## src/rtl/uart_word_loader.sv

```systemverilog
// Boot-time program loader: takes a little-endian word count followed by that
// many little-endian 32-bit words from the UART byte stream and writes them to memory.
module uart_word_loader #(
  parameter int unsigned ADDR_WIDTH = 15,
  parameter int unsigned BASE_ADDR  = 0
) (
  input  logic                  clk,
  input  logic                  rstn,
  input  logic                  start,
  input  logic [7:0]            rx_data,
  input  logic                  rx_ready,
  input  logic                  rx_ferr,
  output logic                  mem_we,
  output logic [ADDR_WIDTH-1:0] mem_addr,
  output logic [31:0]           mem_wdata,
  input  logic                  mem_ready,
  output logic                  busy,
  output logic                  done,
  output logic                  err,
  output logic [ADDR_WIDTH:0]   words_loaded
);

  typedef enum logic [2:0] {
    S_IDLE,
    S_HEADER,
    S_DATA,
    S_DONE,
    S_ERR
  } state_e;

  typedef logic [ADDR_WIDTH:0]   cnt_t;
  typedef logic [ADDR_WIDTH-1:0] addr_t;

  localparam addr_t       BASE  = addr_t'(BASE_ADDR);
  localparam logic [32:0] MAX_N = 33'(1) << ADDR_WIDTH;

  state_e      state_q, state_d;
  logic [1:0]  idx_q, idx_d;
  logic [31:0] shift_q, shift_d;
  cnt_t        count_q, count_d;
  cnt_t        asm_q, asm_d;
  cnt_t        loaded_q, loaded_d;
  logic        mem_we_q, mem_we_d;
  addr_t       addr_q, addr_d;
  logic [31:0] wdata_q, wdata_d;

  logic [31:0] shifted;
  logic        xfer;

  always_comb begin
    shifted = shift_q;
    shifted[{idx_q, 3'b000} +: 8] = rx_data;
  end

  assign xfer = mem_we_q & mem_ready;

  always_comb begin
    state_d  = state_q;
    idx_d    = idx_q;
    shift_d  = shift_q;
    count_d  = count_q;
    asm_d    = asm_q;
    loaded_d = loaded_q;
    mem_we_d = mem_we_q;
    addr_d   = addr_q;
    wdata_d  = wdata_q;

    unique case (state_q)
      S_IDLE, S_DONE, S_ERR: begin
        if (start) begin
          state_d  = S_HEADER;
          idx_d    = '0;
          shift_d  = '0;
          count_d  = '0;
          asm_d    = '0;
          loaded_d = '0;
          mem_we_d = 1'b0;
          addr_d   = BASE;
        end
      end

      S_HEADER: begin
        if (rx_ready) begin
          if (rx_ferr) begin
            state_d = S_ERR;
          end else begin
            shift_d = shifted;
            idx_d   = idx_q + 2'd1;
            if (idx_q == 2'd3) begin
              shift_d = '0;
              if (shifted == '0) begin
                state_d = S_DONE;
              end else if ({1'b0, shifted} > MAX_N) begin
                state_d = S_ERR;
              end else begin
                count_d = cnt_t'(shifted);
                state_d = S_DATA;
              end
            end
          end
        end
      end

      S_DATA: begin
        if (xfer) begin
          mem_we_d = 1'b0;
          addr_d   = addr_q + addr_t'(1);
          loaded_d = loaded_q + cnt_t'(1);
        end
        if (loaded_q == count_q) begin
          state_d = S_DONE;
        end else if (rx_ready) begin
          if (rx_ferr) begin
            state_d  = S_ERR;
            mem_we_d = 1'b0;
          end else if (asm_q != count_q) begin
            // A word completing alongside the previous transfer is legal; only a still-stalled write overruns.
            shift_d = shifted;
            idx_d   = idx_q + 2'd1;
            if (idx_q == 2'd3) begin
              shift_d = '0;
              asm_d   = asm_q + cnt_t'(1);
              if (mem_we_q && !mem_ready) begin
                state_d  = S_ERR;
                mem_we_d = 1'b0;
              end else begin
                mem_we_d = 1'b1;
                wdata_d  = shifted;
              end
            end
          end
        end
      end

      default: state_d = S_IDLE;
    endcase
  end

  always_ff @(posedge clk or negedge rstn) begin
    if (!rstn) begin
      state_q  <= S_IDLE;
      idx_q    <= '0;
      shift_q  <= '0;
      count_q  <= '0;
      asm_q    <= '0;
      loaded_q <= '0;
      mem_we_q <= 1'b0;
      addr_q   <= BASE;
      wdata_q  <= '0;
    end else begin
      state_q  <= state_d;
      idx_q    <= idx_d;
      shift_q  <= shift_d;
      count_q  <= count_d;
      asm_q    <= asm_d;
      loaded_q <= loaded_d;
      mem_we_q <= mem_we_d;
      addr_q   <= addr_d;
      wdata_q  <= wdata_d;
    end
  end

  assign mem_we       = mem_we_q;
  assign mem_addr     = addr_q;
  assign mem_wdata    = wdata_q;
  assign words_loaded = loaded_q;
  assign busy         = (state_q == S_HEADER) || (state_q == S_DATA);
  assign done         = (state_q == S_DONE);
  assign err          = (state_q == S_ERR);

endmodule

```

## config.mk

```make
export PLATFORM = asap7
export DESIGN_NAME = uart_word_loader
export DESIGN_NICKNAME = d
export VERILOG_FILES = /design/src/rtl/uart_word_loader.sv
export SDC_FILE = /design/constraint.sdc
export NUM_CORES = 1
export LEC_CHECK = 0
export ABC_CLOCK_PERIOD_IN_PS = 730
export BUFFER_PORTS_ARGS = -buffer_cell BUFx2_ASAP7_75t_R
export CAP_MARGIN = 20
export CORE_UTILIZATION = 65
export CORNER = BC
export DETAILED_ROUTE_END_ITERATION = 12
export GPL_TIMING_DRIVEN = 0
export PLACE_DENSITY = 0.88
export SLEW_MARGIN = 20
export SYNTH_ARGS = -nofsm -noshare
export SYNTH_HDL_FRONTEND = slang
export SYNTH_SLANG_ARGS = --single-unit
```

## constraint.sdc

```tcl
# times in ps, capacitances in fF
create_clock -name clk -period 730 [get_ports clk]
set_input_delay 73 -clock clk [delete_from_list [all_inputs] [get_ports clk]]
set_output_delay 73 -clock clk [all_outputs]
set_load 2 [all_outputs]
```

## asap7_excerpts/config.mk

```make
# Some lines of asap7/config.mk
# The design's config.mk overrides what is set with ?=.
export DONT_USE_CELLS          = *x1p*_ASAP7* *xp*_ASAP7*
export DONT_USE_CELLS          += SDF* ICG*
export PLACE_DENSITY ?= 0.60
export MIN_ROUTING_LAYER       ?= M2
export MIN_CLK_ROUTING_LAYER   ?= M4
export MAX_ROUTING_LAYER       ?= M7
```

## asap7_excerpts/tech.lef

```lef
# Some lines of asap7/lef/asap7_tech_1x_201209.lef
LAYER M2
  TYPE ROUTING ;
  DIRECTION HORIZONTAL ;
  WIDTH 0.018 ;
  PITCH 0.045 0.036 ;
END M2
LAYER M3
  TYPE ROUTING ;
  DIRECTION VERTICAL ;
  PITCH 0.036 ;
  WIDTH 0.018 ;
END M3
LAYER M4
  TYPE ROUTING ;
  DIRECTION HORIZONTAL ;
  PITCH 0.048 ;
  WIDTH 0.024 ;
END M4
LAYER M5
  TYPE ROUTING ;
  DIRECTION VERTICAL ;
  PITCH 0.048 ;
  WIDTH 0.024 ;
END M5
LAYER M6
  TYPE ROUTING ;
  DIRECTION HORIZONTAL ;
  PITCH 0.064 ;
  WIDTH 0.032 ;
END M6
LAYER M7
  TYPE ROUTING ;
  DIRECTION VERTICAL ;
  PITCH 0.064 ;
  WIDTH 0.032 ;
  TYPE ROUTING ;
  DIRECTION VERTICAL ;
END M7
# Some lines of asap7/lef/asap7sc7p5t_28_R_1x_220121a.lef
SITE asap7sc7p5t
  CLASS CORE ;
  SIZE 0.054 BY 0.270 ;
END asap7sc7p5t
```

## asap7_excerpts/setRC.tcl

```tcl
# Some lines of asap7/setRC.tcl
# Resistance in kohm and capacitance in fF, per um of wire. Final timing uses extracted values instead.
set_layer_rc -layer M2 -resistance 4.62311E-02 -capacitance 1.84542E-01
set_layer_rc -layer M3 -resistance 3.63251E-02 -capacitance 1.53955E-01
set_layer_rc -layer M4 -resistance 2.03083E-02 -capacitance 1.89434E-01
set_layer_rc -layer M5 -resistance 1.93005E-02 -capacitance 1.71593E-01
set_layer_rc -layer M6 -resistance 1.18619E-02 -capacitance 1.76146E-01
set_layer_rc -layer M7 -resistance 1.25311E-02 -capacitance 1.47030E-01
set_wire_rc -signal -resistance 3.23151E-02 -capacitance 1.73323E-01
set_wire_rc -clock -resistance 5.13971E-02 -capacitance 1.44549E-01
```

## asap7_excerpts/cells.lib

```liberty
/* Parts of the Liberty data used for synthesis and timing (excerpt, values as in the source). It
   holds, for a selection of cell families, the type with the most instances after synthesis (run
   1). It also covers part of the worst setup path after layout (run 1). Some of that path's arcs
   have their delay table, with only the index points near the path's slews and loads. The other
   tables are samples, cut to their first index points. All files have the units and conditions of
   the first. Everything else is left out. */
/* asap7/lib/NLDM/asap7sc7p5t_AO_RVT_FF_nldm_211120.lib.gz */
library (asap7sc7p5t_AO_RVT_FF_nldm_211120) {
  delay_model : table_lookup;
  capacitive_load_unit (1,ff);
  leakage_power_unit : "1pW";
  time_unit : "1ps";
  voltage_unit : "1V";
  input_threshold_pct_fall : 50;
  input_threshold_pct_rise : 50;
  nom_temperature : 0;
  nom_voltage : 0.77;
  output_threshold_pct_fall : 50;
  output_threshold_pct_rise : 50;
  slew_lower_threshold_pct_fall : 10;
  slew_lower_threshold_pct_rise : 10;
  slew_upper_threshold_pct_fall : 90;
  slew_upper_threshold_pct_rise : 90;
  operating_conditions (PVT_0P77V_0C) {
    process : 1;
    temperature : 0;
    voltage : 0.77;
  }
  power_lut_template (power_template_7x7_x1) {
    variable_1 : input_transition_time;
    variable_2 : total_output_net_capacitance;
  }
  cell (AO21x1_ASAP7_75t_R) {
    area : 0.08748;
    leakage_power () {
      value : 82.0151;
    }
    pin (Y) {
      direction : output;
      function : "(A1 * A2) + (B)";
      max_capacitance : 46.08;
      internal_power () {
        related_pin : "B";
        when : "(!A1 * !A2)";
        rise_power (power_template_7x7_x1) {
          index_1 ("5, 10");
          index_2 ("0.72, 1.44, 2.88");
          values ( \
            "0.124563, 0.130423, 0.135505", \
            "0.118582, 0.123404, 0.128664" \
          );
        }
      }
    }
    pin (A1) {
      direction : input;
      capacitance : 0.620008;
      rise_capacitance : 0.620008;
      fall_capacitance : 0.611597;
    }
    pin (A2) {
      direction : input;
      capacitance : 0.634173;
      rise_capacitance : 0.634173;
      fall_capacitance : 0.634001;
    }
    pin (B) {
      direction : input;
      capacitance : 0.634463;
      rise_capacitance : 0.626818;
      fall_capacitance : 0.634463;
    }
  }
}
/* asap7/lib/NLDM/asap7sc7p5t_INVBUF_RVT_FF_nldm_220122.lib.gz */
library (asap7sc7p5t_INVBUF_RVT_FF_nldm_211120) {
  lu_table_template (delay_template_7x7_x1) {
    variable_1 : input_net_transition;
    variable_2 : total_output_net_capacitance;
  }
  cell (BUFx2_ASAP7_75t_R) {
    area : 0.0729;
    pin (Y) {
      direction : output;
      function : "A";
      max_capacitance : 92.16;
      timing () {
        related_pin : "A";
        timing_sense : positive_unate;
        timing_type : combinational;
        cell_rise (delay_template_7x7_x1) {
          index_1 ("5, 10, 20");
          index_2 ("1.44, 2.88, 5.76, 11.52, 23.04");
          values ( \
            "12.833, 15.1458, 19.2469, 27.0069, 42.2618", \
            "14.375, 16.6819, 20.7855, 28.5441, 43.7948", \
            "17.1077, 19.4002, 23.4934, 31.2509, 46.5124" \
          );
        }
        cell_fall (delay_template_7x7_x1) {
          index_1 ("10, 20, 40");
          index_2 ("2.88, 5.76, 11.52");
          values ( \
            "17.2451, 21.0313, 27.9712", \
            "20.3794, 24.1683, 31.066", \
            "25.2633, 29.1814, 36.1697" \
          );
        }
      }
    }
    pin (A) {
      direction : input;
      capacitance : 0.577042;
      rise_capacitance : 0.577042;
      fall_capacitance : 0.576706;
    }
  }
  cell (INVx1_ASAP7_75t_R) {
    area : 0.04374;
    leakage_power () {
      value : 32.6162;
    }
    pin (Y) {
      direction : output;
      function : "!A";
      max_capacitance : 46.08;
      timing () {
        related_pin : "A";
        timing_sense : negative_unate;
        timing_type : combinational;
        cell_fall (delay_template_7x7_x1) {
          index_1 ("10, 20, 40");
          index_2 ("1.44, 2.88, 5.76");
          values ( \
            "7.93671, 11.3697, 17.9746", \
            "10.1602, 14.3589, 21.2492", \
            "13.0167, 18.6943, 27.2499" \
          );
        }
      }
    }
    pin (A) {
      direction : input;
      capacitance : 0.683716;
      rise_capacitance : 0.683678;
      fall_capacitance : 0.683716;
    }
  }
}
/* asap7/lib/NLDM/asap7sc7p5t_SIMPLE_RVT_FF_nldm_211120.lib.gz */
library (asap7sc7p5t_SIMPLE_RVT_FF_nldm_250407) {
  lu_table_template (delay_template_7x7) {
    variable_1 : input_net_transition;
    variable_2 : total_output_net_capacitance;
  }
  cell (NAND2x1_ASAP7_75t_R) {
    area : 0.08748;
    pin (Y) {
      direction : output;
      function : "(!A) + (!B)";
      max_capacitance : 46.08;
      timing () {
        related_pin : "B";
        timing_sense : negative_unate;
        timing_type : combinational;
        cell_rise (delay_template_7x7) {
          index_1 ("20, 40");
          index_2 ("1.44, 2.88");
          values ( \
            "12.84, 17.2648", \
            "16.99, 22.7989" \
          );
        }
      }
    }
    pin (A) {
      direction : input;
      capacitance : 1.07898;
      rise_capacitance : 1.07898;
      fall_capacitance : 1.04531;
    }
    pin (B) {
      direction : input;
      capacitance : 1.08055;
      rise_capacitance : 1.07894;
      fall_capacitance : 1.08055;
    }
  }
  cell (OR3x1_ASAP7_75t_R) {
    area : 0.08748;
    cell_leakage_power : 72.8067;
    leakage_power () {
      value : 72.8067;
    }
    pin (Y) {
      direction : output;
      function : "(A) + (B) + (C)";
      max_capacitance : 46.08;
      timing () {
        related_pin : "A";
        timing_sense : positive_unate;
        timing_type : combinational;
        cell_fall (delay_template_7x7) {
          index_1 ("10, 20");
          index_2 ("1.44, 2.88");
          values ( \
            "21.7854, 26.045", \
            "24.6317, 28.8915" \
          );
        }
      }
    }
    pin (A) {
      direction : input;
      capacitance : 0.653695;
      rise_capacitance : 0.653695;
      fall_capacitance : 0.652467;
    }
    pin (B) {
      direction : input;
      capacitance : 0.613187;
      rise_capacitance : 0.60146;
      fall_capacitance : 0.613187;
    }
    pin (C) {
      direction : input;
      capacitance : 0.646268;
      rise_capacitance : 0.633163;
      fall_capacitance : 0.646268;
    }
  }
}
/* asap7/lib/NLDM/asap7sc7p5t_SEQ_RVT_FF_nldm_220123.lib */
library (asap7sc7p5t_SEQ_RVT_FF_nldm_220123) {
  lu_table_template (delay_template_7x7) {
    variable_1 : input_net_transition;
    variable_2 : total_output_net_capacitance;
  }
  power_lut_template (passive_power_template_7x1) {
    variable_1 : input_transition_time;
  }
  cell (DFFASRHQNx1_ASAP7_75t_R) {
    area : 0.37908;
    leakage_power () {
      value : 190.671;
    }
    pin (QN) {
      direction : output;
      function : "IQN";
      max_capacitance : 46.08;
      timing () {
        related_pin : "CLK";
        timing_sense : non_unate;
        timing_type : rising_edge;
        cell_rise (delay_template_7x7) {
          index_1 ("10, 20, 40");
          index_2 ("0.72, 1.44");
          values ( \
            "38.459, 42.001", \
            "41.1668, 44.7092", \
            "45.1073, 48.6359" \
          );
        }
      }
    }
    pin (CLK) {
      direction : input;
      capacitance : 0.503152;
      rise_capacitance : 0.503152;
      fall_capacitance : 0.502958;
      internal_power () {
        when : "(!D * !RESETN * !SETN * !QN)";
        rise_power (passive_power_template_7x1) {
          index_1 ("5, 10");
          values ( \
            "0.3345, 0.32966" \
          );
        }
      }
    }
    pin (D) {
      direction : input;
      capacitance : 0.623429;
      rise_capacitance : 0.623429;
      fall_capacitance : 0.620511;
    }
    pin (RESETN) {
      direction : input;
      capacitance : 0.802909;
      rise_capacitance : 0.802909;
      fall_capacitance : 0.800303;
    }
    pin (SETN) {
      direction : input;
      capacitance : 1.16446;
      rise_capacitance : 1.16211;
      fall_capacitance : 1.16446;
    }
    ff (IQN,IQNN) {
      clear : "!SETN";
      clocked_on : "CLK";
      next_state : "!D";
      preset : "!RESETN";
    }
  }
}
```

[Word-level counts from Yosys, hierarchy flattened]
Cells that the tools add are included.
Cells by class
  bitwise gates (word level): 4
  muxes and demuxes: 58
  reduce and logical (&&, ||, !) cells: 16
  equal/unequal tests: 24
  shifts and indexed selects: 2
  magnitude comparators: 1
  add/sub/neg operators: 5
Operator list (count)
  $mux W32: 8
  $mux W16: 12
  $pmux W16 S2: 3
  $pmux W32 S3: 1
  $mux W3: 12
  $add A16 B1 Y16 const B: 2
  $bwmux W32: 1
  $gt A32 B16 Y1 const B: 1
  $logic_not A32 Y1: 1
  $shift A8 B7 Y32 const A: 1
  $shiftx A8 B7 Y32: 1
  $mux W15: 2
  $pmux W15 S2: 1
  $reduce_and A7 Y1: 4
  $ne A2 B2 Y1 const B: 12
  $eq A16 B16 Y1: 1
  $ne A16 B16 Y1: 1
  $add A15 B1 Y15 const B: 1
  $mux W2: 7
  $ne A4 B4 Y1 const B: 3
  $pmux W3 S3: 1
  $mux W1: 8
  $reduce_and A8 Y1: 1
  $neg A5 Y7: 1
  other kinds (19): 24
Storage, ports and cells
  logic and storage cells: 119
  flip-flop bits (word level): 133
  input bits: 14
  output and inout port bits: 67

[Longest topological paths before layout]
Gate-level depths: netlist (run 1).
  depth after elaboration: 10
  gate-level depth with buffers: 10
  depth with buffers taken out: 7

[Worst setup path before layout (run 1)]
No wires, ideal clock.
  path kind: input port to flip-flop
  start point: input port rx_data[2]
  end point: register count_q[10]
  setup slack: 461.6 ps
  stages: 8
  data required time: 714.6 ps
  arrival time: 253.0 ps
  library setup time: 15.4 ps
  buffers on the path: 1
  cells stage by stage: OR4x1 -> OR3x1 -> AO222x2 -> OA31x2 -> OA31x2 -> BUFx2 -> OR3x1 -> OAI21x1
On the way
  cells in the longest elaborated chain, start to end: 8
  elaborated cells between the ends (all ways): 13
  classes of those cells: order compare (1); eq/ne (2); shift (1); mux (7); reduce/logical (2)
Ends and longest elaborated chain
  start: declaration: RTL line 10  | input logic [7:0] rx_data,
  $shiftx A8 B7 Y32 (*): RTL line 52  | shifted[{idx_q, 3'b000} +: 8] = rx_data;
  $bwmux W32 (*): RTL line 52
  branches (longest 6 deep; another with $gt A32 B16 Y1)
  end signal: assignment: RTL line 154  | count_q <= count_d;
  end: declaration: RTL line 40  | cnt_t count_q, count_d;
Every way passes the cells marked *. The select of a mux whose other input is x is not followed.
A chain may end at the register's enable or synchronous reset.

[Worst setup path after layout (run 1)]
  start point: register state_q[2]
  end point: output port busy
On the way
  cells in the longest elaborated chain, start to end: 2
  elaborated cells between the ends (all ways): 3
  classes of those cells: eq/ne (2); reduce/logical (1)
Ends and longest elaborated chain
  start: declaration: RTL line 37  | state_e state_q, state_d;
  start signal: assignment: RTL line 151  | state_q <= state_d;
  $eq A3 B1 Y1 or $eq A3 B2 Y1 (tied branches): RTL line 167  | assign busy = (state_q == S_HEADER) || (state_q == S_DATA);
  $logic_or A1 B1 Y1 (*): RTL line 167
  end: declaration: RTL line 17  | output logic busy,
Mark *: on every way between the ends. The rest lies on a longest branch, timed or not.

[The excerpt's cells in the synthesized netlist (run 1)]
Cells by type
  DFFASRHQNx1: count 133, area of all instances 50.418 µm²
  INVx1: count 106, area of all instances 4.636 µm²
  AO21x1: count 62, area of all instances 5.424 µm²
  OR3x1: count 47, area of all instances 4.112 µm²
  BUFx2: count 36, area of all instances 2.624 µm²
  NAND2x1: count 33, area of all instances 2.887 µm²
  other types (37): count 395, area of all instances 45.140 µm²
  total: count 812, area of all instances 115.240 µm²

[Worst setup path after layout (run 1), arc by arc]
Loads are pin plus wire capacitance. Wire resistance can move a delay away from a plain table lookup.
Launch
  path kind: flip-flop to output port
  launch clock arrival: 60.8 ps
Arcs
  DFFASRHQNx1: pins CLK -> QN, edge in and out rise -> rise, input wire delay 0.0 ps, input slew 11.4 ps, fanout 1, output load 0.62 fF, arc delay 38.3 ps
  BUFx2: pins A -> Y, edge in and out rise -> rise, input wire delay 0.0 ps, input slew 12.4 ps, fanout 8, output load 7.26 fF, arc delay 23.2 ps
  INVx1: pins A -> Y, edge in and out rise -> fall, input wire delay 0.6 ps, input slew 25.2 ps, fanout 3, output load 2.06 fF, arc delay 12.8 ps
  OR3x1: pins A -> Y, edge in and out fall -> fall, input wire delay 0.1 ps, input slew 16.3 ps, fanout 3, output load 2.12 fF, arc delay 25.5 ps
  BUFx2: pins A -> Y, edge in and out fall -> fall, input wire delay 0.2 ps, input slew 16.1 ps, fanout 10, output load 8.07 fF, arc delay 25.1 ps
  NAND2x1: pins B -> Y, edge in and out fall -> rise, input wire delay 1.3 ps, input slew 24.8 ps, fanout 2, output load 2.01 fF, arc delay 15.6 ps
  BUFx2: pins A -> Y, edge in and out rise -> rise, input wire delay 0.4 ps, input slew 19.4 ps, fanout 1, output load 2.14 fF, arc delay 18.0 ps
At the end point
  arrival time: 222.1 ps
  data required time: 657.0 ps
  setup slack: 434.9 ps

==> flow_summary.toml, run 1 <==
[clock_tree]
cts.sinks = 133
cts_tree = "built"
postCtsSetupBuffers = 0
cts_made_buffers = 17
clk_pin_slew_ps = 12
cts_root_buffer = "BUFx4"
htree_num_levels = 4
ctsHoldBuffers = 0
cts_resized = 0
clock_latency_ps = 62
clockBufferDepth = 2

[final_layout]
fillCellCount = 892
post-route-util = 0.771
drive_above_1_share = 0.314
fin_nets = 1058
syn_to_final_growth_pct = 17.6
antenna_cells = 0

[die]
rows = 49
fp.dieW_um = 15.3
dieArea_um2 = 235
die_h_um = 15.3
coreArea_um2 = 176
ios = 81
initial_core_util = 0.656

[power_and_ir_drop]
ir_worst_vdd_mv = 2.72
p_leak_nw = 73.1
p_per_area_mw_per_mm2 = 10600

[timing]
final_hold_viol_count = 0
slew_viol_final = 0
setup_slack_ps = 435
rsz0062_at_grt = "no"
period_needed_ps = 295
relSlewSlack = 0.651
fin_crit_sh = 0.404
tns_ps = 0
finalSetupViolCount = 0
max_freq_mhz = 3390
finClkSkew_ps = 4.27
worst_slew_pin_slew_ps = 112

[synth]
yosysWarningCount = 1
syn_inst = 812
synthDistinctLibCells = 43
syn_area_um2 = 115
ys.flop_type = "DFFASRHQNx1"
ys_ff_latch = 133
seq_area_frac_synth = 0.438
avgSynthCellArea_um2 = 0.142
async_flop_share = 1.00

[routing]
drcViolationCount = 0
detail_route.wl_per_cell_um = 2.02
viasPerCell = 7.40
drt-pass1-iter-count = 4
via_count = 8538
routed_wl_um = 2330
drt_iter0_drc = 269
ant_nets = 0

[critical_path]
worstPathMaxFanout = 10
r2r_slack_ps = 436
startpoint_type = "register"
crit_type = "reg2out"
endpoint_kind = "output port"
arrival_ps = 222
crit_required_ps = 657

[grt]
grt_usage = 0.125
grt_pass1_wl_um = 3750
grt_max_degree = 61
gr-total-overflow = 0
grt_pass1_vias = 7617

[status]
status = "finished clean"

[place]
hpwl_um = 1800
numPortBuffers = 79
dp_slack_ps = 430
gp_congestion = 0.583

[worst_hold_path]
hp-class = "in2async"

[job]
drv_cap = 0
-- registers in the layout, summed over array words and instances (netlist names) --
name          flops
mem_addr         15
mem_wdata        32
mem_we            1
words_loaded     16
idx_q             2
shift_q          32
count_q          16
asm_q            16
state_q           3
-- worst max-delay path, cell delays in order, from the launching register on --
cell and delay [ps]:
DFFASRHQNx1 38, BUFx2 23, INVx1 13, OR3x1 26, BUFx2 25, NAND2x1 16, BUFx2 18
-- cell type report --
class,count,area (um2),share of cell area
tie,133,5.82,0.0429
buffer,47,3.65,0.0269
clock inverter,9,0.787,0.00581
clock buffer,22,4.48,0.0330
tap,98,2.86,0.0211
timing repair buffer,81,6.43,0.0474
multi-input combinational,524,56.4,0.416
inverter,107,4.69,0.0346
sequential,133,50.4,0.372
-- cells by family (layout without fill, tap and decap cells) --
| group | count (synthesis) | after routing | synth area share |
|---|---|---|---|
| compound gates | 247 | 247 | 0.242 |
| xor+xnor | 38 | 38 | 0.0530 |
| buf+inv | 154 | 266 | 0.0724 |
| flops | 133 | 133 | 0.438 |
| other cells | 1 | 133 | 0.000380 |
| simple gates | 239 | 239 | 0.195 |
-- report_power, final --
part | leakage (nW) | internal [mW] | switching [mW]
logic | 54.0 | 0.333 | 0.402
registers | 14.2 | 0.328 | 0.0722
clock network | 4.86 | 0.179 | 0.116
-- cells in the final DEF, fill, tap and decap left out, drive strengths merged, types with 12 or more instances in the layout --
cell type / n
XNOR2: 38
TIEHI: 133
INV: 116
OA211: 18
AOI21: 32
NAND2: 33
OR3: 53
NOR2: 22
OA21: 43
OAI21: 45
OR2: 26
AND2: 27
DFFASRHQN: 133
OR4: 21
AND3: 32
AND4: 12
BUF: 150
AO32: 12
AO21: 62
-- Yosys cell counts (4+ instances only) --
| cell type | number | share of area |
|---|---|---|
| OA31x2 | 4 | 0.0076 |
| AO22x1 | 11 | 0.013 |
| OAI21x1 | 45 | 0.046 |
| OA21x2 | 43 | 0.038 |
| OAI22x1 | 9 | 0.011 |
| AO32x1 | 12 | 0.012 |
| BUFx2 | 36 | 0.023 |
| NOR2x1 | 21 | 0.016 |
| NAND2x1 | 33 | 0.025 |
| AND2x2 | 26 | 0.020 |
| OR3x1 | 47 | 0.036 |
| OR3x4 | 4 | 0.0046 |
| AND5x1 | 5 | 0.0051 |
| XNOR2x2 | 37 | 0.051 |
| OR4x1 | 18 | 0.016 |
| OA211x2 | 18 | 0.018 |
| BUFx3 | 9 | 0.0068 |
| OR2x2 | 25 | 0.019 |
| AND3x1 | 32 | 0.024 |
| DFFASRHQNx1 | 133 | 0.44 |
| AND4x1 | 12 | 0.011 |
| INVx1 | 106 | 0.040 |
| AOI21x1 | 32 | 0.032 |
| AO21x1 | 62 | 0.047 |
-- stage by stage --
step           power, mW  hold slack [ps]  area (um2)  std cells
2_1_floorplan       1.01             37.6         121        944
3_3_place_gp        1.13             39.1         130       1121
3_5_place_dp        1.13             39.0         130       1123
4_1_cts             1.43             21.1         136       1154
5_1_grt             1.48             19.2         136       1154
6_report            1.43             20.4         136       1154
-- layer usage --
| layer | global-route usage | wire length [um] | up-vias |
|---|---|---|---|
| M1 | - | - | 3130 |
| M2 | 0.295 | 763 | 4629 |
| M3 | 0.258 | 1190 | 707 |
| M4 | 0.0284 | 311 | 70 |
| M5 | 0.0338 | 68 | 2 |
| M6 | 0 | 1 | 0 |
| M7 | 0 | 0 | - |
-- worst paths after layout --
| check | start | endpoint | cells after the start |
|---|---|---|---|
| hold reg to reg | mem_wdata[22] | mem_wdata[22] | 1 |
| hold / removal | rstn | asm_q[13] | 1 |
| setup reg to reg | state_q[0] | asm_q[10] | 10 |
| min in group clk | rx_data[3] | shift_q[3] | 2 |
| setup / recovery | state_q[2] | busy | 6 |
| max in group asynchronous | rstn | mem_wdata[27] | 2 |
Power figures use the tool's default switching activity.
==> run 2, diff against run 1 <==
Settings changed: ABC_CLOCK_PERIOD_IN_PS 730 to 310, CORE_UTILIZATION 65 to 60, PLACE_DENSITY 0.88 to 0.82.
Clock period 730 ps to 310 ps, I/O delays scaled along.
==> flow_summary.toml, run 2 (synthesis results as in run 1) <==
[critical_path]
crit_type = "reg2reg"
worstPathMaxFanout = 10
endpoint_kind = "register"
worst_r2r_endpoint = "asm_q[15]"
crit_required_ps = 356
critPathMaxStageDelay_ps = 48
reg2regPathDepth = 10
crit_chain = "INVx1, AND3x1, BUFx2, OR3x1, AND2x2, OR3x1, BUFx2, BUFx3, OAI21x1, OA21x2"
reg2reg_from = "state_q[0]"
startpoint_type = "register"
arrival_ps = 341
crit_path_top_delay_cell = "DFFASRHQNx1"
r2r_slack_ps = 15

[routing]
drt_iter0_drc = 261
wl_m2_um = 845
m3_length_um = 1250
via_count = 8569
viasPerCell = 7.32
drcViolationCount = 0
detail_route.wl_per_cell_um = 2.07
routed_wl_um = 2420
wl_m4_um = 274
ant_nets = 0
drt-pass1-iter-count = 4

[grt]
grt_pass1_wl_um = 3840
grt_max_degree = 66
gr-total-overflow = 0
busiest_layer = "M2"
grt_use_m2 = 0.284
m3_usage = 0.251
m4_usage = 0.0253
grt_pass1_vias = 7659
grt_usage = 0.120

[timing]
holdWs_ps = 2.00
finalSetupViolCount = 0
slew_viol_final = 0
rsz0062_at_grt = "no"
max_freq_mhz = 3390
worst_slew_pin_slew_ps = 90.1
fin_crit_sh = 0.951
period_needed_ps = 295
final_hold_viol_count = 0
tns_ps = 0
relSlewSlack = 0.719
finClkSkew_ps = 5.02

[clock_tree]
cts_resized = 0
clock_latency_ps = 63
cts_tree = "built"
clk_pin_slew_ps = 11
clockBufferDepth = 2
htree_num_levels = 4
cts_root_buffer = "BUFx4"
cts.sinks = 133
cts_made_buffers = 17

[power_and_ir_drop]
ir_worst_vdd_mv = 7.07
p_leak_nw = 73.1
p_per_area_mw_per_mm2 = 24500

[worst_hold_path]
min_to = "shift_q[5]"
hp-class = "in2reg"
whs_path_depth = 3
hp-start = "rx_data[5]"

[die]
dieArea_um2 = 251
coreArea_um2 = 190
initial_core_util = 0.605
ios = 81
fp.dieW_um = 15.9
rows = 51
die_h_um = 15.9

[final_layout]
fin_nets = 1069
layout_common_cells = "133 x DFFASRHQNx1, 133 x TIEHIx1, 130 x BUFx2"
drive_above_1_share = 0.322
antenna_cells = 0
syn_to_final_growth_pct = 18.1

[place]
hpwl_um = 1840
gp_congestion = 0.583
numPortBuffers = 79

[job]
drv_cap = 0

[status]
status = "finished clean"
[run 2: cell count changes in the layout (fill, tap and decap cells not counted), sizes merged]
cell / delta
INV: -2
BUF: +14
[run 2: how the worst max path moves through the flow]
stage | startpoint | end | slack (ps) | depth (start not counted)
final | state_q[0] | asm_q[15] | 15 | 10
after global routing | state_q[0] | asm_q[13] | 5 | 10
after CTS | state_q[0] | asm_q[7] | 16 | 10
after detailed placement | state_q[0] | asm_q[7] | 20 | 10
after global placement | state_q[0] | asm_q[7] | 22 | 10
after floorplan | mem_addr[0] | mem_addr[14] | 44 | 7
[run 2: area by class of cell]
cell class              count  area [um2]
multi-input cells         524        56.4
tie cells                 133        5.82
inverters                 107        4.69
well taps                 102        2.97
clock buffers              25        4.37
repair buffers             92        7.23
fillers                  1004        54.2
flip-flops and latches    133        50.4
plain buffers              47        3.65
clock inverters             7       0.539
[run 2: stage by stage]
stage	std cells	area, um2	total power, mW	util	worst slack [ps]
final	1170	136	3.33	0.715	15.2
after global routing	1170	136	3.44	0.715	5.00
after CTS	1170	136	3.33	0.715	16.1
after detailed placement	1127	130	2.67	0.685	20.3
after global placement	1125	130	2.66	0.682	22.3
after floorplan	944	121	2.38	-	44.5
[run 2: critical path: cells and delay by family (launching register included)]
kind	cells	cell delay (ps)
flip-flops	1	48
buffers and inverters	4	89
AND/OR/NAND/NOR	4	110
AO/OA/AOI/OAI	2	30
[run 2: repair_timing]
item	CTS	global route
setup buffers	0	0
hold buffers	11	0
endpoints found under the hold margin	42	0
[run 2: metal layers]
metal | share of wire | up-vias
M7 | 0 | -
M6 | 0 | 0
M5 | 0.021 | 0
M4 | 0.11 | 65
M3 | 0.52 | 600
M2 | 0.35 | 4752
M1 | - | 3152
[run 2: power breakdown]
group	internal [mW]	total, mW	switching, mW
Sequential	0.772	0.943	0.170
Clock	0.394	0.653	0.259
Combinational	0.787	1.74	0.951
